Note: the PDK is modified. The flow below ran on IHP SG13G2 with a modified .lib file, in which the cells' delays, pin capacitances and power were randomly rescaled. The results are therefore not those of the original IHP SG13G2. The other PDK files (.lef, .gds, wire RC) are unchanged.

[src/rtl/proc_pkg.sv]
// Shared definitions for the 18-bit, 16-register processor: opcodes, FSM states,
// ALU codes, instruction field positions and the decoded-control bundle.
package proc_pkg;

  localparam int INSTR_W = 18;
  localparam int REG_AW  = 4;

  localparam logic [3:0] OP_ADD  = 4'h0;
  localparam logic [3:0] OP_SUB  = 4'h1;
  localparam logic [3:0] OP_AND  = 4'h2;
  localparam logic [3:0] OP_OR   = 4'h3;
  localparam logic [3:0] OP_XOR  = 4'h4;
  localparam logic [3:0] OP_ADDI = 4'h5;
  localparam logic [3:0] OP_LDI  = 4'h6;
  localparam logic [3:0] OP_BEQ  = 4'h7;
  localparam logic [3:0] OP_JMP  = 4'h8;
  localparam logic [3:0] OP_HALT = 4'hF;

  localparam logic [3:0] ALU_ADD = 4'h0;
  localparam logic [3:0] ALU_SUB = 4'h1;
  localparam logic [3:0] ALU_AND = 4'h2;
  localparam logic [3:0] ALU_OR  = 4'h3;
  localparam logic [3:0] ALU_XOR = 4'h4;

  localparam int OPC_HI   = 17;
  localparam int OPC_LO   = 14;
  localparam int RD_HI    = 13;
  localparam int RD_LO    = 10;
  localparam int RS1_HI   = 9;
  localparam int RS1_LO   = 6;
  localparam int RS2_HI   = 5;
  localparam int RS2_LO   = 2;
  localparam int IMM6_HI  = 5;
  localparam int IMM10_HI = 9;

  typedef enum logic [2:0] {
    S_FETCH     = 3'd0,
    S_DECODE    = 3'd1,
    S_EXECUTE   = 3'd2,
    S_WRITEBACK = 3'd3,
    S_HALT      = 3'd4
  } state_t;

  typedef struct packed {
    logic [REG_AW-1:0]  addr1;
    logic [REG_AW-1:0]  addr2;
    logic [REG_AW-1:0]  wr_addr;
    logic [3:0]         alu_op;
    logic               alu_src_imm;
    logic [INSTR_W-1:0] imm;
    logic               wb_sel;
    logic               write;
  } decode_t;

endpackage

[src/rtl/instr_decoder.sv]
// Combinational opcode map: read-address select, ALU control, immediate
// extension, writeback select and register-write flag for one instruction word.
module instr_decoder
  import proc_pkg::*;
(
  input  logic [INSTR_W-1:0] instr,
  output decode_t            dec
);

  logic [3:0] opcode;
  logic [3:0] rd;
  logic [3:0] rs1;
  logic [3:0] rs2;
  logic [5:0] imm6;
  logic [9:0] imm10;

  assign opcode = instr[OPC_HI:OPC_LO];
  assign rd     = instr[RD_HI:RD_LO];
  assign rs1    = instr[RS1_HI:RS1_LO];
  assign rs2    = instr[RS2_HI:RS2_LO];
  assign imm6   = instr[IMM6_HI:0];
  assign imm10  = instr[IMM10_HI:0];

  always_comb begin
    dec         = '0;
    dec.wr_addr = rd;
    dec.write   = (opcode <= OP_LDI);
    case (opcode)
      OP_ADD: begin dec.addr1 = rs1; dec.addr2 = rs2; dec.alu_op = ALU_ADD; end
      OP_SUB: begin dec.addr1 = rs1; dec.addr2 = rs2; dec.alu_op = ALU_SUB; end
      OP_AND: begin dec.addr1 = rs1; dec.addr2 = rs2; dec.alu_op = ALU_AND; end
      OP_OR:  begin dec.addr1 = rs1; dec.addr2 = rs2; dec.alu_op = ALU_OR;  end
      OP_XOR: begin dec.addr1 = rs1; dec.addr2 = rs2; dec.alu_op = ALU_XOR; end
      OP_ADDI: begin
        dec.addr1       = rs1;
        dec.addr2       = rs2;
        dec.alu_op      = ALU_ADD;
        dec.alu_src_imm = 1'b1;
        dec.imm         = {{(INSTR_W-6){imm6[5]}}, imm6};
      end
      OP_LDI: begin
        dec.imm    = {{(INSTR_W-10){1'b0}}, imm10};
        dec.wb_sel = 1'b1;
      end
      // Branch compares R[rd] with R[rs1] through a subtract; imm carries the offset.
      OP_BEQ: begin
        dec.addr1  = rd;
        dec.addr2  = rs1;
        dec.alu_op = ALU_SUB;
        dec.imm    = {{(INSTR_W-6){imm6[5]}}, imm6};
      end
      OP_JMP: dec.imm = {{(INSTR_W-10){1'b0}}, imm10};
      default: ;
    endcase
  end

endmodule

[src/rtl/fetch_decode_ctrl.sv]
// Multi-cycle FETCH/DECODE/EXECUTE/WRITEBACK controller: owns PC, instruction
// register, branch resolution and halt; decode outputs are derived from the IR.
module fetch_decode_ctrl
  import proc_pkg::*;
#(
  parameter int PC_W   = 10,
  parameter int DATA_W = 18
) (
  input  logic              clk,
  input  logic              reset,
  output logic [PC_W-1:0]   imem_addr,
  output logic              imem_req,
  input  logic [DATA_W-1:0] imem_rdata,
  input  logic              imem_ack,
  output logic [3:0]        rf_read_addr1,
  output logic [3:0]        rf_read_addr2,
  output logic [3:0]        rf_write_addr,
  output logic              rf_write_enable,
  output logic [3:0]        alu_op,
  output logic              alu_src_imm,
  output logic [DATA_W-1:0] imm_out,
  output logic              wb_sel,
  input  logic              alu_zero,
  output logic [PC_W-1:0]   pc_out,
  output logic              halted
);

  // imem handshake: a fetch completes on the rising edge where imem_req and
  // imem_ack are both high; imem_ack at any other time has no effect.

  state_t            state;
  logic [PC_W-1:0]   pc;
  logic [DATA_W-1:0] ir;
  logic              req_q;
  logic              we_q;
  logic              zero_q;
  logic              halted_q;
  logic [3:0]        opcode;
  logic [PC_W-1:0]   next_pc;
  decode_t           dec;

  // The IR only changes on a completed fetch, so every decoded output is
  // stable from DECODE through WRITEBACK and reads as zero after reset.
  instr_decoder u_dec (
    .instr (ir),
    .dec   (dec)
  );

  assign opcode = ir[OPC_HI:OPC_LO];

  always_comb begin
    next_pc = pc + PC_W'(1);
    if (opcode == OP_BEQ && zero_q) begin
      next_pc = pc + dec.imm[PC_W-1:0];
    end else if (opcode == OP_JMP) begin
      next_pc = dec.imm[PC_W-1:0];
    end
  end

  always_ff @(posedge clk) begin
    if (reset) begin
      state    <= S_FETCH;
      pc       <= '0;
      ir       <= '0;
      req_q    <= 1'b0;
      we_q     <= 1'b0;
      zero_q   <= 1'b0;
      halted_q <= 1'b0;
    end else begin
      case (state)
        S_FETCH: begin
          if (req_q && imem_ack) begin
            ir    <= imem_rdata;
            req_q <= 1'b0;
            state <= S_DECODE;
          end else begin
            req_q <= 1'b1;
          end
        end
        S_DECODE: state <= S_EXECUTE;
        S_EXECUTE: begin
          zero_q <= alu_zero;
          we_q   <= dec.write;
          state  <= S_WRITEBACK;
        end
        S_WRITEBACK: begin
          we_q <= 1'b0;
          if (opcode == OP_HALT) begin
            halted_q <= 1'b1;
            state    <= S_HALT;
          end else begin
            pc    <= next_pc;
            req_q <= 1'b1;
            state <= S_FETCH;
          end
        end
        S_HALT: state <= S_HALT;
        default: begin
          req_q <= 1'b0;
          state <= S_FETCH;
        end
      endcase
    end
  end

  assign imem_addr       = pc;
  assign pc_out          = pc;
  assign imem_req        = req_q;
  assign halted          = halted_q;
  assign rf_read_addr1   = dec.addr1;
  assign rf_read_addr2   = dec.addr2;
  assign rf_write_addr   = dec.wr_addr;
  assign alu_op          = dec.alu_op;
  assign alu_src_imm     = dec.alu_src_imm;
  assign imm_out         = dec.imm;
  assign wb_sel          = dec.wb_sel;
  // Reset on the closing edge of WRITEBACK must cancel the pending write.
  assign rf_write_enable = we_q & ~reset;

endmodule

[config.mk]
export PLATFORM = ihp-sg13g2
export DESIGN_NAME = fetch_decode_ctrl
export DESIGN_NICKNAME = d
export VERILOG_FILES = /design/src/rtl/proc_pkg.sv /design/src/rtl/instr_decoder.sv /design/src/rtl/fetch_decode_ctrl.sv
export SDC_FILE = /design/constraint.sdc
export NUM_CORES = 1
export LEC_CHECK = 0
export BUFFER_PORTS_ARGS = -buffer_cell sg13g2_buf_2
export CAP_MARGIN = 5
export CORE_ASPECT_RATIO = 0.9
export CORE_UTILIZATION = 60
export CTS_BUF_LIST = sg13g2_buf_2
export CTS_CLUSTER_SIZE = 6
export DETAILED_ROUTE_END_ITERATION = 10
export LIB_FILES = /design/modified/sg13g2_stdcell_typ_1p20V_25C.lib
export PLACE_DENSITY = 0.89
export SETUP_SLACK_MARGIN = 0.02
export SLEW_MARGIN = 25
export SYNTH_ARGS = -nofsm -noshare
export SYNTH_HDL_FRONTEND = slang
export SYNTH_SLANG_ARGS = --single-unit
[constraint.sdc]
create_clock -name clk -period 5 [get_ports clk]
set_input_delay 0.5 -clock clk [delete_from_list [all_inputs] [get_ports clk]]
set_output_delay 0.5 -clock clk [all_outputs]
set_load 0.01 [all_outputs]
[ihp-sg13g2_excerpts/config.mk]
# From ihp-sg13g2/config.mk (excerpt)
# A value set with ?= is a default, which the design's own settings replace.
export DONT_USE_CELLS += \
sg13g2_lgcp_1 \
sg13g2_sighold \
sg13g2_slgcp_1 \
sg13g2_dfrbp_2
export IO_PLACER_V ?= Metal2
export IO_PLACER_H ?= Metal3
export MIN_ROUTING_LAYER    ?= Metal2
export MAX_ROUTING_LAYER    ?= Metal5
[ihp-sg13g2_excerpts/tech.lef]
# From ihp-sg13g2/lef/sg13g2_tech.lef (excerpt)
LAYER Metal1
  TYPE ROUTING ;
  DIRECTION HORIZONTAL ;
  PITCH 0.42 ;
  WIDTH 0.16 ;
END Metal1
LAYER Metal2
  TYPE ROUTING ;
  DIRECTION VERTICAL ;
  PITCH 0.48 ;
  WIDTH 0.20 ;
END Metal2
LAYER Metal3
  TYPE ROUTING ;
  DIRECTION HORIZONTAL ;
  PITCH 0.42 ;
  WIDTH 0.20 ;
END Metal3
LAYER Metal4
  TYPE ROUTING ;
  DIRECTION VERTICAL ;
  PITCH 0.48 ;
  WIDTH 0.20 ;
END Metal4
LAYER Metal5
  TYPE ROUTING ;
  DIRECTION HORIZONTAL ;
  PITCH 0.42 ;
  WIDTH 0.20 ;
END Metal5
# From ihp-sg13g2/lef/sg13g2_stdcell.lef (excerpt)
SITE CoreSite
  CLASS CORE ;
  SIZE 0.48 BY 3.78 ;
END CoreSite
[ihp-sg13g2_excerpts/setRC.tcl]
# From ihp-sg13g2/setRC.tcl (excerpt)
# kohm/um and pF/um, for estimates until the routed wires are extracted.
set_layer_rc -layer Metal2 -resistance 2.53519E-03 -capacitance 1.69121E-04
set_layer_rc -layer Metal3 -resistance 1.54329E-03 -capacitance 1.82832E-04
set_layer_rc -layer Metal4 -resistance 6.31424E-04 -capacitance 1.66454E-04
set_layer_rc -layer Metal5 -resistance 6.84051E-04 -capacitance 8.57431E-05
set_wire_rc -signal -resistance 2.07259E-03 -capacitance 1.73072E-04
set_wire_rc -clock -resistance 2.48603E-03 -capacitance 1.44812E-04
[ihp-sg13g2_excerpts/modified/cells.lib]
/* Modified .lib (not the original IHP SG13G2 values) */
/* Excerpt of the modified library that the flow read. It holds, for a selection of cell families,
   the type with the most total area after synthesis of run 1. Some cells of the worst setup path
   after layout of run 1 are included. Delay tables are given for some arcs of that path, cut to the
   rows and columns near its slews and loads. Where several tables fit an arc's edges, the slowest
   sets its delay; tables that set no delay on this path are left out. Further tables are examples,
   with their first few index points only. Other cells, attributes and tables are omitted. */
/* /design/modified/sg13g2_stdcell_typ_1p20V_25C.lib (modified) */
library (sg13g2_stdcell_typ_1p20V_25C) {
  delay_model : table_lookup;
  capacitive_load_unit (1,pf);
  leakage_power_unit : "1pW";
  time_unit : "1ns";
  voltage_unit : "1V";
  nom_voltage : 1.2;
  power_lut_template (POWER_7x7ds1) {
    variable_1 : input_transition_time;
    variable_2 : total_output_net_capacitance;
  }
  lu_table_template (TIMING_DELAY_7x7ds1) {
    variable_1 : input_net_transition;
    variable_2 : total_output_net_capacitance;
  }
  power_lut_template (passive_POWER_7x1ds1) {
    variable_1 : input_transition_time;
  }
  cell (sg13g2_a21oi_1) {
    area : 9.072;
    cell_leakage_power : 151.11;
    pin (Y) {
      direction : "output";
      function : "!((A1*A2)+B1)";
      max_capacitance : 0.3;
      internal_power () {
        related_pin : "B1";
        rise_power (POWER_7x7ds1) {
          index_1 ("0.0186, 0.0966");
          index_2 ("0.001, 0.0234, 0.039");
          values ( \
            "0.00238116, 0.00285625, 0.00281243", \
            "0.00231805, 0.00259201, 0.00264301" \
          );
        }
      }
    }
    pin (A1) {
      direction : "input";
      capacitance : 0.00370712;
    }
    pin (A2) {
      direction : "input";
      capacitance : 0.00375087;
    }
    pin (B1) {
      direction : "input";
      capacitance : 0.0035403;
    }
  }
  cell (sg13g2_a221oi_1) {
    area : 14.5152;
    pin (Y) {
      direction : "output";
      function : "!((A1*A2)+(B1*B2)+C1)";
      max_capacitance : 0.3;
      timing () {
        related_pin : "A2";
        timing_sense : negative_unate;
        timing_type : combinational;
        when : "(A1 * !B1 * !B2 * !C1)";
        cell_fall (TIMING_DELAY_7x7ds1) {
          index_1 ("0.174, 0.3294");
          index_2 ("0.001, 0.0234");
          values ( \
            "0.114315, 0.230597", \
            "0.150711, 0.287889" \
          );
        }
      }
    }
    pin (A1) {
      direction : "input";
      capacitance : 0.00364886;
    }
    pin (A2) {
      direction : "input";
      capacitance : 0.00369304;
    }
    pin (B1) {
      direction : "input";
      capacitance : 0.00359717;
    }
    pin (B2) {
      direction : "input";
      capacitance : 0.00371533;
    }
    pin (C1) {
      direction : "input";
      capacitance : 0.00351276;
    }
  }
  cell (sg13g2_and2_1) {
    area : 9.072;
    cell_leakage_power : 141.738;
    pin (X) {
      direction : "output";
      function : "(A*B)";
      max_capacitance : 0.3;
      timing () {
        related_pin : "A";
        timing_sense : positive_unate;
        timing_type : combinational;
        cell_rise (TIMING_DELAY_7x7ds1) {
          index_1 ("0.0186, 0.0966, 0.174");
          index_2 ("0.001, 0.0234");
          values ( \
            "0.0762421, 0.155344", \
            "0.11326, 0.193482", \
            "0.137553, 0.218724" \
          );
        }
      }
    }
    pin (A) {
      direction : "input";
      capacitance : 0.00284767;
    }
    pin (B) {
      direction : "input";
      capacitance : 0.00284045;
    }
  }
  cell (sg13g2_buf_1) {
    area : 7.2576;
    cell_leakage_power : 196.364;
    pin (X) {
      direction : "output";
      function : "A";
      max_capacitance : 0.3;
      timing () {
        related_pin : "A";
        timing_sense : positive_unate;
        timing_type : combinational;
        cell_rise (TIMING_DELAY_7x7ds1) {
          index_1 ("0.0186, 0.0966, 0.174");
          index_2 ("0.001, 0.0234");
          values ( \
            "0.056162, 0.130306", \
            "0.093761, 0.168628", \
            "0.11728, 0.19298" \
          );
        }
      }
    }
    pin (A) {
      direction : "input";
      capacitance : 0.00228602;
    }
  }
  cell (sg13g2_dfrbpq_1) {
    area : 48.9888;
    cell_leakage_power : 551.357;
    pin (Q) {
      direction : "output";
      function : "IQ";
      max_capacitance : 0.3;
      timing () {
        related_pin : "CLK";
        timing_sense : non_unate;
        timing_type : rising_edge;
        cell_fall (TIMING_DELAY_7x7ds1) {
          index_1 ("0.0186, 0.0966");
          index_2 ("0.0234, 0.039, 0.0648");
          values ( \
            "0.221665, 0.258355, 0.318911", \
            "0.261664, 0.298499, 0.359023" \
          );
        }
      }
    }
    pin (CLK) {
      direction : "input";
      capacitance : 0.00288047;
      internal_power () {
        rise_power (passive_POWER_7x1ds1) {
          index_1 ("0.0186, 0.0966");
          values ( \
            "0.0163493, 0.0157775" \
          );
        }
      }
    }
    pin (D) {
      direction : "input";
      capacitance : 0.0014764;
    }
    pin (RESET_B) {
      direction : "input";
      capacitance : 0.00529013;
    }
    ff (IQ,IQN) {
      clear : "RESET_B'";
      clocked_on : "CLK";
      next_state : "D";
    }
  }
  cell (sg13g2_inv_1) {
    area : 5.4432;
    cell_leakage_power : 64.8933;
    pin (Y) {
      direction : "output";
      function : "!(A)";
      max_capacitance : 0.3;
      timing () {
        related_pin : "A";
        timing_sense : negative_unate;
        timing_type : combinational;
        cell_rise (TIMING_DELAY_7x7ds1) {
          index_1 ("0.0186, 0.0966");
          index_2 ("0.001, 0.0234, 0.039");
          values ( \
            "0.0250889, 0.103574, 0.156327", \
            "0.0485967, 0.155402, 0.210257" \
          );
        }
      }
    }
    pin (A) {
      direction : "input";
      capacitance : 0.0030395;
    }
  }
  cell (sg13g2_mux2_1) {
    area : 18.144;
    cell_leakage_power : 337.484;
    pin (X) {
      direction : "output";
      function : "(!S*A0)+(S*A1)";
      max_capacitance : 0.3;
      timing () {
        related_pin : "S";
        timing_sense : positive_unate;
        timing_type : combinational;
        when : "(!A0 * A1)";
        cell_rise (TIMING_DELAY_7x7ds1) {
          index_1 ("0.0966, 0.174, 0.3294, 0.6408");
          index_2 ("0.0234, 0.039, 0.0648");
          values ( \
            "0.232771, 0.28839, 0.37955", \
            "0.263768, 0.319503, 0.410782", \
            "0.310787, 0.366664, 0.45809", \
            "0.379942, 0.43564, 0.527253" \
          );
        }
      }
    }
    pin (A0) {
      direction : "input";
      capacitance : 0.00264152;
    }
    pin (A1) {
      direction : "input";
      capacitance : 0.00274038;
    }
    pin (S) {
      direction : "input";
      capacitance : 0.00479779;
    }
  }
  cell (sg13g2_nand2_1) {
    area : 7.2576;
    cell_leakage_power : 98.3072;
    pin (Y) {
      direction : "output";
      function : "!(A*B)";
      max_capacitance : 0.3;
      internal_power () {
        related_pin : "B";
        rise_power (POWER_7x7ds1) {
          index_1 ("0.0186, 0.0966");
          index_2 ("0.001, 0.0234");
          values ( \
            "0.00379794, 0.0040852", \
            "0.00350092, 0.00382015" \
          );
        }
      }
    }
    pin (A) {
      direction : "input";
      capacitance : 0.00334768;
    }
    pin (B) {
      direction : "input";
      capacitance : 0.00345462;
    }
  }
  cell (sg13g2_nand4_1) {
    area : 10.8864;
    pin (Y) {
      direction : "output";
      function : "!(A*B*C*D)";
      max_capacitance : 0.3;
      timing () {
        related_pin : "D";
        timing_sense : negative_unate;
        timing_type : combinational;
        cell_fall (TIMING_DELAY_7x7ds1) {
          index_1 ("0.174, 0.3294, 0.6408, 1.263");
          index_2 ("0.001, 0.0234");
          values ( \
            "0.216315, 0.535976", \
            "0.260758, 0.605366", \
            "0.320854, 0.722265", \
            "0.391116, 0.908939" \
          );
        }
      }
    }
    pin (A) {
      direction : "input";
      capacitance : 0.00333039;
    }
    pin (B) {
      direction : "input";
      capacitance : 0.00349199;
    }
    pin (C) {
      direction : "input";
      capacitance : 0.00351372;
    }
    pin (D) {
      direction : "input";
      capacitance : 0.00347923;
    }
  }
  cell (sg13g2_nor2_1) {
    area : 7.2576;
    cell_leakage_power : 147.604;
    pin (Y) {
      direction : "output";
      function : "!(A+B)";
      max_capacitance : 0.3;
    }
    pin (A) {
      direction : "input";
      capacitance : 0.00416573;
    }
    pin (B) {
      direction : "input";
      capacitance : 0.00399911;
    }
  }
  cell (sg13g2_nor4_1) {
    area : 10.8864;
    pin (Y) {
      direction : "output";
      function : "!(A+B+C+D)";
      max_capacitance : 0.3;
      timing () {
        related_pin : "C";
        timing_sense : negative_unate;
        timing_type : combinational;
        cell_rise (TIMING_DELAY_7x7ds1) {
          index_1 ("0.0186, 0.0966, 0.174, 0.3294");
          index_2 ("0.001, 0.0234");
          values ( \
            "0.163044, 0.608795", \
            "0.203015, 0.651946", \
            "0.231373, 0.69283", \
            "0.272649, 0.775286" \
          );
        }
      }
    }
    pin (A) {
      direction : "input";
      capacitance : 0.00409185;
    }
    pin (B) {
      direction : "input";
      capacitance : 0.00411411;
    }
    pin (C) {
      direction : "input";
      capacitance : 0.00407209;
    }
    pin (D) {
      direction : "input";
      capacitance : 0.00388065;
    }
  }
  cell (sg13g2_o21ai_1) {
    area : 9.072;
    cell_leakage_power : 183.628;
    pin (Y) {
      direction : "output";
      function : "!((A1+A2)*B1)";
      max_capacitance : 0.3;
      timing () {
        related_pin : "B1";
        timing_sense : negative_unate;
        timing_type : combinational;
        when : "(!A1 * A2)";
        cell_fall (TIMING_DELAY_7x7ds1) {
          index_1 ("0.174, 0.3294, 0.6408");
          index_2 ("0.001, 0.0234");
          values ( \
            "0.0829341, 0.264215", \
            "0.101716, 0.333439", \
            "0.125941, 0.433282" \
          );
        }
      }
    }
    pin (A1) {
      direction : "input";
      capacitance : 0.00455159;
    }
    pin (A2) {
      direction : "input";
      capacitance : 0.00450981;
    }
    pin (B1) {
      direction : "input";
      capacitance : 0.004333;
    }
  }
  cell (sg13g2_or2_1) {
    area : 9.072;
    cell_leakage_power : 206.811;
    pin (X) {
      direction : "output";
      function : "(A+B)";
      max_capacitance : 0.3;
      timing () {
        related_pin : "A";
        timing_sense : positive_unate;
        timing_type : combinational;
        cell_rise (TIMING_DELAY_7x7ds1) {
          index_1 ("0.0186, 0.0966, 0.174");
          index_2 ("0.001, 0.0234, 0.039");
          values ( \
            "0.0749677, 0.162714, 0.220479", \
            "0.124395, 0.212837, 0.270674", \
            "0.156271, 0.245869, 0.303651" \
          );
        }
      }
    }
    pin (A) {
      direction : "input";
      capacitance : 0.002765;
    }
    pin (B) {
      direction : "input";
      capacitance : 0.00257277;
    }
  }
  cell (sg13g2_tiehi) {
    area : 7.2576;
    cell_leakage_power : 80.1312;
    pin (L_HI) {
      direction : "output";
      function : "1";
    }
  }
  cell (sg13g2_xnor2_1) {
    area : 14.5152;
    cell_leakage_power : 325.261;
    pin (Y) {
      direction : "output";
      function : "!(A^B)";
      max_capacitance : 0.3;
      timing () {
        related_pin : "A";
        timing_sense : non_unate;
        timing_type : combinational;
        cell_rise (TIMING_DELAY_7x7ds1) {
          index_1 ("0.0186, 0.0966");
          index_2 ("0.001, 0.0234, 0.039");
          values ( \
            "0.0625555, 0.214377, 0.317799", \
            "0.0942285, 0.25137, 0.355211" \
          );
        }
      }
    }
    pin (A) {
      direction : "input";
      capacitance : 0.00736454;
    }
    pin (B) {
      direction : "input";
      capacitance : 0.00666569;
    }
  }
}
The following results are with the modified .lib, not the original.
Use of the excerpt's cells after synthesis of run 1
cells by type
  library cell      count  area of all instances (um^2)
  dfrbpq_1          35     1714.6
  nand2_1           68     493.5
  a21oi_1           37     335.7
  buf_1             41     297.6
  o21ai_1           22     199.6
  nor2_1            27     196.0
  xnor2_1           10     145.2
  and2_1            13     117.9
  a221oi_1          8      116.1
  inv_1             19     103.4
  nand4_1           4      43.5
  nor4_1            4      43.5
  or2_1             3      27.2
  mux2_1            1      18.1
  tiehi             1      7.3
  other types (19)  94     1031.6
  all cells         387    4890.8

Slew, load and delay along the final worst setup path of run 1
Extracted parasitics: loads include the wires, and delays are computed at the effective capacitance, not at the whole load.

launch
  path kind = flip-flop to flip-flop
  launch clock arrival = 0.2864 ns

arc by arc
  library cell  pins      transitions   wire delay to the input (ns)  input transition (ns)  fanout  load capacitance (pF)  cell delay (ns)
  dfrbpq_1      CLK -> Q  rise -> fall  0.0000                        0.0697                 8       0.0356                 0.2764
  nor2_1        A -> Y    fall -> rise  0.0004                        0.1212                 3       0.0144                 0.2595
  mux2_1        S -> X    rise -> rise  0.0001                        0.2434                 8       0.0365                 0.3312
  o21ai_1       B1 -> Y   rise -> fall  0.0002                        0.1997                 3       0.0148                 0.2024
  nor4_1        C -> Y    fall -> rise  0.0001                        0.1679                 1       0.0070                 0.3515
  a221oi_1      A2 -> Y   rise -> fall  0.0001                        0.3050                 3       0.0142                 0.2239
  o21ai_1       A1 -> Y   fall -> rise  0.0002                        0.1581                 6       0.0273                 0.4053
  nand4_1       D -> Y    rise -> fall  0.0001                        0.3929                 1       0.0049                 0.3349
  a21o_1        A2 -> X   fall -> fall  0.0000                        0.2003                 1       0.0048                 0.1739
  a21oi_1       A1 -> Y   fall -> rise  0.0000                        0.0429                 1       0.0037                 0.0727

at the end point
  arrival time = 2.9197 ns
  data required time = 5.1586 ns
  path slack = 2.2389 ns

The following results are with the modified .lib, not the original.
==> results.yml, run 1 <==
run_status:
  status: "completed"
routing:
  wire_per_inst_um: 21.6
  via_count: 2786
  routed_via_density: 5.64
  wl_mm: 10.7
  drt_pass1_iterations: 4
  first_iter_violations: 150
  ant_nets: 0
  drc: 0
timing:
  hold_viol: 0
  drv_fanout: 0
  fin_crit_sh_pct: 55.2
  tightest_slew_ns: 0.560
  rsz0062_at_grt: "no"
  fin_crit_ns: 2.76
  setup-violations-final: 0
  max_slew_margin_pct: 77.7
  fin_skew_ns: 0.00737
  maxSlewViolCount: 0
  fin_tns_setup_ns: 0
  fmax_mhz: 362
  whs_ns: 0.379
floorplanning:
  die-area_um2: 15700
  start_util_pct: 62.2
  die_w_um: 130
  die_h_um: 121
  rows: 22
  ioPinCount: 81
  taps: 0
  coreArea_um2: 7860
clocking:
  hold_buffers: 0
  clkSinkCount: 35
  cts_resized: 0
  htreeDepth: 3
  clock_latency_ns: 0.29
  cts_setup_buffers: 0
  numCtsBuffers: 9
  cts-root-buf: "buf_2"
  cts_tree: "built"
  max-clock-path-buffers: 2
  clk_pin_slew_ns: 0.07
synth:
  ys_seq_area_share_pct: 35.1
  ys_top_cells_by_area: "dfrbpq_1 (35%), nand2_1 (10%), a21oi_1 (6.9%)"
  synthFlopType: "dfrbpq_1"
  synth_largest_area_cell: "dfrbpq_1"
  synth-simple-area-share_pct: 29.6
  ys_ff_latch: 35
  synth_compound_area_share_pct: 19.5
  syn_inst: 387
  synth_common_cells: "nand2_1 (68), buf_1 (41), a21oi_1 (37)"
  synth_comb_area_leader: "simple AND/OR/NAND/NOR gates"
  synth-xor-area-share_pct: 4.45
  synth.distinct_cells: 34
  synth_top_cell_area_share_pct: 35.1
  muxShareOfSynthArea_pct: 0.371
  synth.avg_cell_area_um2: 12.6
  yosysMostFrequentCell: "nand2_1"
  syn_area_um2: 4890
  yosysWarnings: 1
global_routing:
  grt_pass1_vias: 2718
  grt_max_degree: 9
  groute.usage.overall_pct: 9.73
  gr-total-overflow: 0
  grt_first_pass_wirelength_mm: 17.3
  antenna_found_initial: 0
setup_path:
  crit-reg2reg-launch: "ir[14]$_SDFFE_PP0P_"
  path_class: "flip-flop to flip-flop"
  cp_max_fo: 8
  crit_arrival_ns: 2.92
  cp.required_ns: 5.16
  endpoint_kind: "flip-flop"
  cp-startpoint: "ir[14]$_SDFFE_PP0P_"
  start_kind: "flip-flop"
power_and_ir_drop:
  max-vdd-ir-drop_mv: 1.53
  leakage_nw: 219
  power_uw: 808
  power.density_nw_per_um2: 140
placed_design:
  place_hpwl_mm: 8.62
  gp_congestion: 0.512
  portBuffers: 79
  placed_cell_area_um2: 5650
layout:
  multi_input_area_um2: 2640
  seqCellArea_um2: 1710
  n_antenna_cell: 0
  finalInstanceArea_um2: 5760
  synthToLayoutAreaGrowth_pct: 17.8
  drive_gt1_share_pct: 18.8
  fillCellCount: 405
  fin_nets: 513
  utilization_pct: 73.3
flow_run:
  drv_cap: 0
worst_hold_path:
  hold_start: "we_q$_SDFFE_PP0P_"
  hp-class: "flip-flop to flip-flop"
==> sequential cells by signal, indices dropped and copies added (netlist names) <==
register   count
imem_addr     10
state          3
ir            18
halted         1
zero_q         1
we_q           1
imem_req       1
==> worst max-delay path, stage by stage, from the launching register on <==
cell	delay, ns
dfrbpq_1	0.28
nor2_1	0.26
mux2_1	0.33
o21ai_1	0.20
nor4_1	0.35
a221oi_1	0.22
o21ai_1	0.41
nand4_1	0.33
a21o_1	0.17
a21oi_1	0.07
==> power by group <==
| part | switching (mW) | internal, mW |
|---|---|---|
| Clock | 0.0655 | 0.0513 |
| Sequential | 0.0137 | 0.585 |
| Combinational | 0.0504 | 0.0428 |
==> cell usage in the layout, fill, tap and decap left out, drive strengths merged <==
cell	instances
o21ai	22
nor2b	13
tielo	1
nand2	70
and3	6
nor2	28
a221oi	8
a22oi	22
nand2b	4
and4	1
tiehi	35
nand3	7
nor4	4
nand3b	3
buf	118
or3	2
mux2	1
nor3	13
or2	3
xor2	5
dfrbpq	35
nand4	4
inv	24
and2	13
xnor2	10
a21oi	37
a21o	5
==> cell type report <==
| type | count | area share, % |
|---|---|---|
| flip-flops and latches | 35 | 29.8 |
| repair buffers | 109 | 16.2 |
| clock buffers | 9 | 1.42 |
| tie cells | 36 | 4.53 |
| multi-input cells | 281 | 45.8 |
| inverters | 19 | 1.79 |
| clock inverters | 5 | 0.472 |
==> worst paths after layout <==
check | end | slack, ns | depth (start not counted)
setup reg to reg | imem_addr[7]$_SDFFE_PP0P_ | 2.24 | 9
hold / removal | we_q$_SDFFE_PP0P_ | 0.38 | 2
hold reg to reg | we_q$_SDFFE_PP0P_ | 0.38 | 2
setup / recovery | imem_addr[7]$_SDFFE_PP0P_ | 2.24 | 9
==> per-layer routing <==
metal	track usage, %	wire [um]
Metal3	13.0	4030
Metal2	28.3	6000
Metal4	0.189	608
Metal5	0	5
==> cells by family after synthesis <==
group,after synthesis
multiplexers,1
other,2
flip-flops,35
XOR/XNOR,15
buffers and inverters,69
AND/OR/NAND/NOR,171
AO/OA/AOI/OAI,94
==> metrics by stage <==
| step | cells | setup WS [ns] |
|---|---|---|
| 6_report | 494 | 2.24 |
| 5_1_grt | 494 | 1.97 |
| 4_1_cts | 494 | 2.31 |
| 3_5_place_dp | 480 | 2.33 |
| 3_3_place_gp | 480 | 2.49 |
| 2_1_floorplan | 421 | 2.62 |
Note: power is estimated with default switching activity, not from simulation.
==> run 2: changes to the inputs <==
--- a/config.mk
+++ b/config.mk
@@ -8,12 +8,12 @@
 export BUFFER_PORTS_ARGS = -buffer_cell sg13g2_buf_2
 export CAP_MARGIN = 5
 export CORE_ASPECT_RATIO = 0.9
-export CORE_UTILIZATION = 60
+export CORE_UTILIZATION = 50
 export CTS_BUF_LIST = sg13g2_buf_2
 export CTS_CLUSTER_SIZE = 6
 export DETAILED_ROUTE_END_ITERATION = 10
 export LIB_FILES = /design/modified/sg13g2_stdcell_typ_1p20V_25C.lib
-export PLACE_DENSITY = 0.89
+export PLACE_DENSITY = 0.79
 export SETUP_SLACK_MARGIN = 0.02
 export SLEW_MARGIN = 25
 export SYNTH_ARGS = -nofsm -noshare
==> constraint.sdc (replaced) <==
create_clock -name clk -period 2.51 [get_ports clk]
set_input_delay 0.251 -clock clk [delete_from_list [all_inputs] [get_ports clk]]
set_output_delay 0.251 -clock clk [all_outputs]
set_load 0.01 [all_outputs]
The following results are with the modified .lib, not the original.
==> run 2 against run 1 <==
Cell count grew 4.5%. Utilization fell by 10 points. Clock skew up 0.0025 ns. Clock-buffer cell count stayed put. Die area is 14% higher. Critical path depth grew 2. Via count is 3.1% higher. Combinational power rose by 110%. Flip-flop and latch count unchanged. Non-clock buffer count up 22.
==> results.yml, run 2 (synthesized netlist as in run 1, its figures left out) <==
clocking:
  clock_latency_ns: 0.30
  htreeDepth: 3
  max-clock-path-buffers: 2
  clk_pin_slew_ns: 0.08
  cts_tree: "built"
  hold_buffers: 0
  clkSinkCount: 35
  cts-root-buf: "buf_2"
  numCtsBuffers: 9
layout:
  synthToLayoutAreaGrowth_pct: 21.7
  final_common_cell: "buf_2"
  largest_register: "ir"
  finalInstanceArea_um2: 5950
  n_antenna_cell: 0
  fin_nets: 535
  drive_gt1_share_pct: 20.2
  largest_reg_flops: 18
  fillCellCount: 546
  final_cell_mix: "buf_2 (91), nand2_1 (68), buf_1 (49)"
floorplanning:
  die_w_um: 139
  ioPinCount: 81
  die_h_um: 129
  taps: 0
  rows: 24
  die-area_um2: 17900
  coreArea_um2: 9410
  start_util_pct: 52.0
worst_hold_path:
  hp-class: "primary input to flip-flop"
timing:
  setup-violations-final: 0
  maxSlewViolCount: 0
  max_slew_margin_pct: 79.9
  fin_crit_sh_pct: 94.5
  tightest_slew_ns: 0.504
  fin_crit_ns: 2.37
  fin_skew_ns: 0.00990
  drv_fanout: 0
  whs_ns: 0.163
  rsz0062_at_grt: "yes"
  hold_viol: 0
  fmax_mhz: 422
global_routing:
  gr-total-overflow: 0
  grt_first_pass_wirelength_mm: 17.6
  grt_pass1_vias: 2818
  grt_max_degree: 9
  antenna_found_initial: 0
  groute.usage.overall_pct: 8.68
routing:
  via_count: 2872
  drt_pass1_iterations: 4
  wire_per_inst_um: 21.9
  drc: 0
  ant_nets: 0
  routed_via_density: 5.57
  wl_mm: 11.3
  first_iter_violations: 151
power_and_ir_drop:
  leakage_nw: 328
  max-vdd-ir-drop_mv: 6.91
  power_mw: 1.63
  power.density_nw_per_um2: 274
placed_design:
  gp_congestion: 0.505
  placed_cell_area_um2: 5730
  portBuffers: 79
  place_hpwl_mm: 8.96
setup_path:
  cp.required_ns: 2.67
  cp_slowest_cell: "nor4_1"
  start_kind: "flip-flop"
  cp_slowest_stage_delay_ns: 0.37
  path_common_cell: "o21ai_1"
  crit_chain: "a22oi_1 > o21ai_1 > a21oi_1 > nor4_1 > a221oi_1 > o21ai_1 > buf_2 > buf_1 > and3_1 > nor3_1 > o21ai_1"
  endpoint_kind: "flip-flop"
  path_class: "flip-flop to flip-flop"
  crit_arrival_ns: 2.53
  cp_max_fo: 6
run_status:
  status: "completed"
flow_run:
  drv_cap: 0
==> run 2: changes by cell type in the layout (fill, tap and decap cells not counted), sizes merged <==
cell	delta
buf	+22
==> run 2: what timing repair did <==
action,4_1_cts,5_1_grt
setup buffers,2,10
pin swaps,2,10
gates resized for setup,0,9
endpoints found under the setup margin,3,4
==> run 2: final cells by class <==
| cell class | instances | area, um^2 | area share, % |
|---|---|---|---|
| clock inverter | 5 | 27.2 | 0.457 |
| multi-input combinational | 281 | 2660 | 44.7 |
| timing repair buffer | 131 | 1100 | 18.5 |
| tie | 36 | 261 | 4.39 |
| sequential | 35 | 1720 | 28.9 |
| clock buffer | 9 | 81.6 | 1.37 |
| inverter | 19 | 103 | 1.74 |
==> run 2: power breakdown <==
part	total, mW	internal (mW)	switching (mW)
Clock	0.249	0.103	0.146
Combinational	0.192	0.0897	0.102
Sequential	1.19	1.16	0.0273
==> run 2: path summary, 6_finish.rpt <==
check | slack (ns) | startpoint | cells after the start | endpoint
worst max register to register | 0.14 | ir[1]$_SDFFE_PP0P_ | 11 | imem_addr[8]$_SDFFE_PP0P_
worst max-delay path | 0.14 | ir[1]$_SDFFE_PP0P_ | 11 | imem_addr[8]$_SDFFE_PP0P_
worst min register to register | 0.38 | we_q$_SDFFE_PP0P_ | 2 | we_q$_SDFFE_PP0P_
worst min-delay path | 0.16 | imem_rdata[7] | 3 | ir[7]$_SDFFE_PP0P_
==> run 2: critical path, delay by kind of cell (launching register included) <==
| kind | cells | cell delay [ns] |
|---|---|---|
| buf+inv | 2 | 0.26 |
| flops | 1 | 0.25 |
| simple gates | 3 | 0.60 |
| compound gates | 6 | 1.12 |
==> run 2: metal layers <==
layer	track usage, %	vias to the layer above	routed length, um
Metal5	0	-	0
Metal1	-	1532	-
Metal3	12.8	72	4650
Metal2	23.3	1268	6240
Metal4	0.109	0	421
==> run 2: through the flow <==
| stage | TNS [ns] | cells | util (%) | setup WS, ns |
|---|---|---|---|---|
| global placement | 0 | 490 | 60.9 | 0.0325 |
| finish | 0 | 516 | 63.3 | 0.139 |
| global route | 0 | 516 | 63.3 | 0.00753 |
| detailed placement | -0.0913 | 490 | 60.9 | -0.0486 |
| CTS | 0 | 506 | 62.2 | 0.0542 |
| floorplan | 0 | 421 | - | 0.129 |
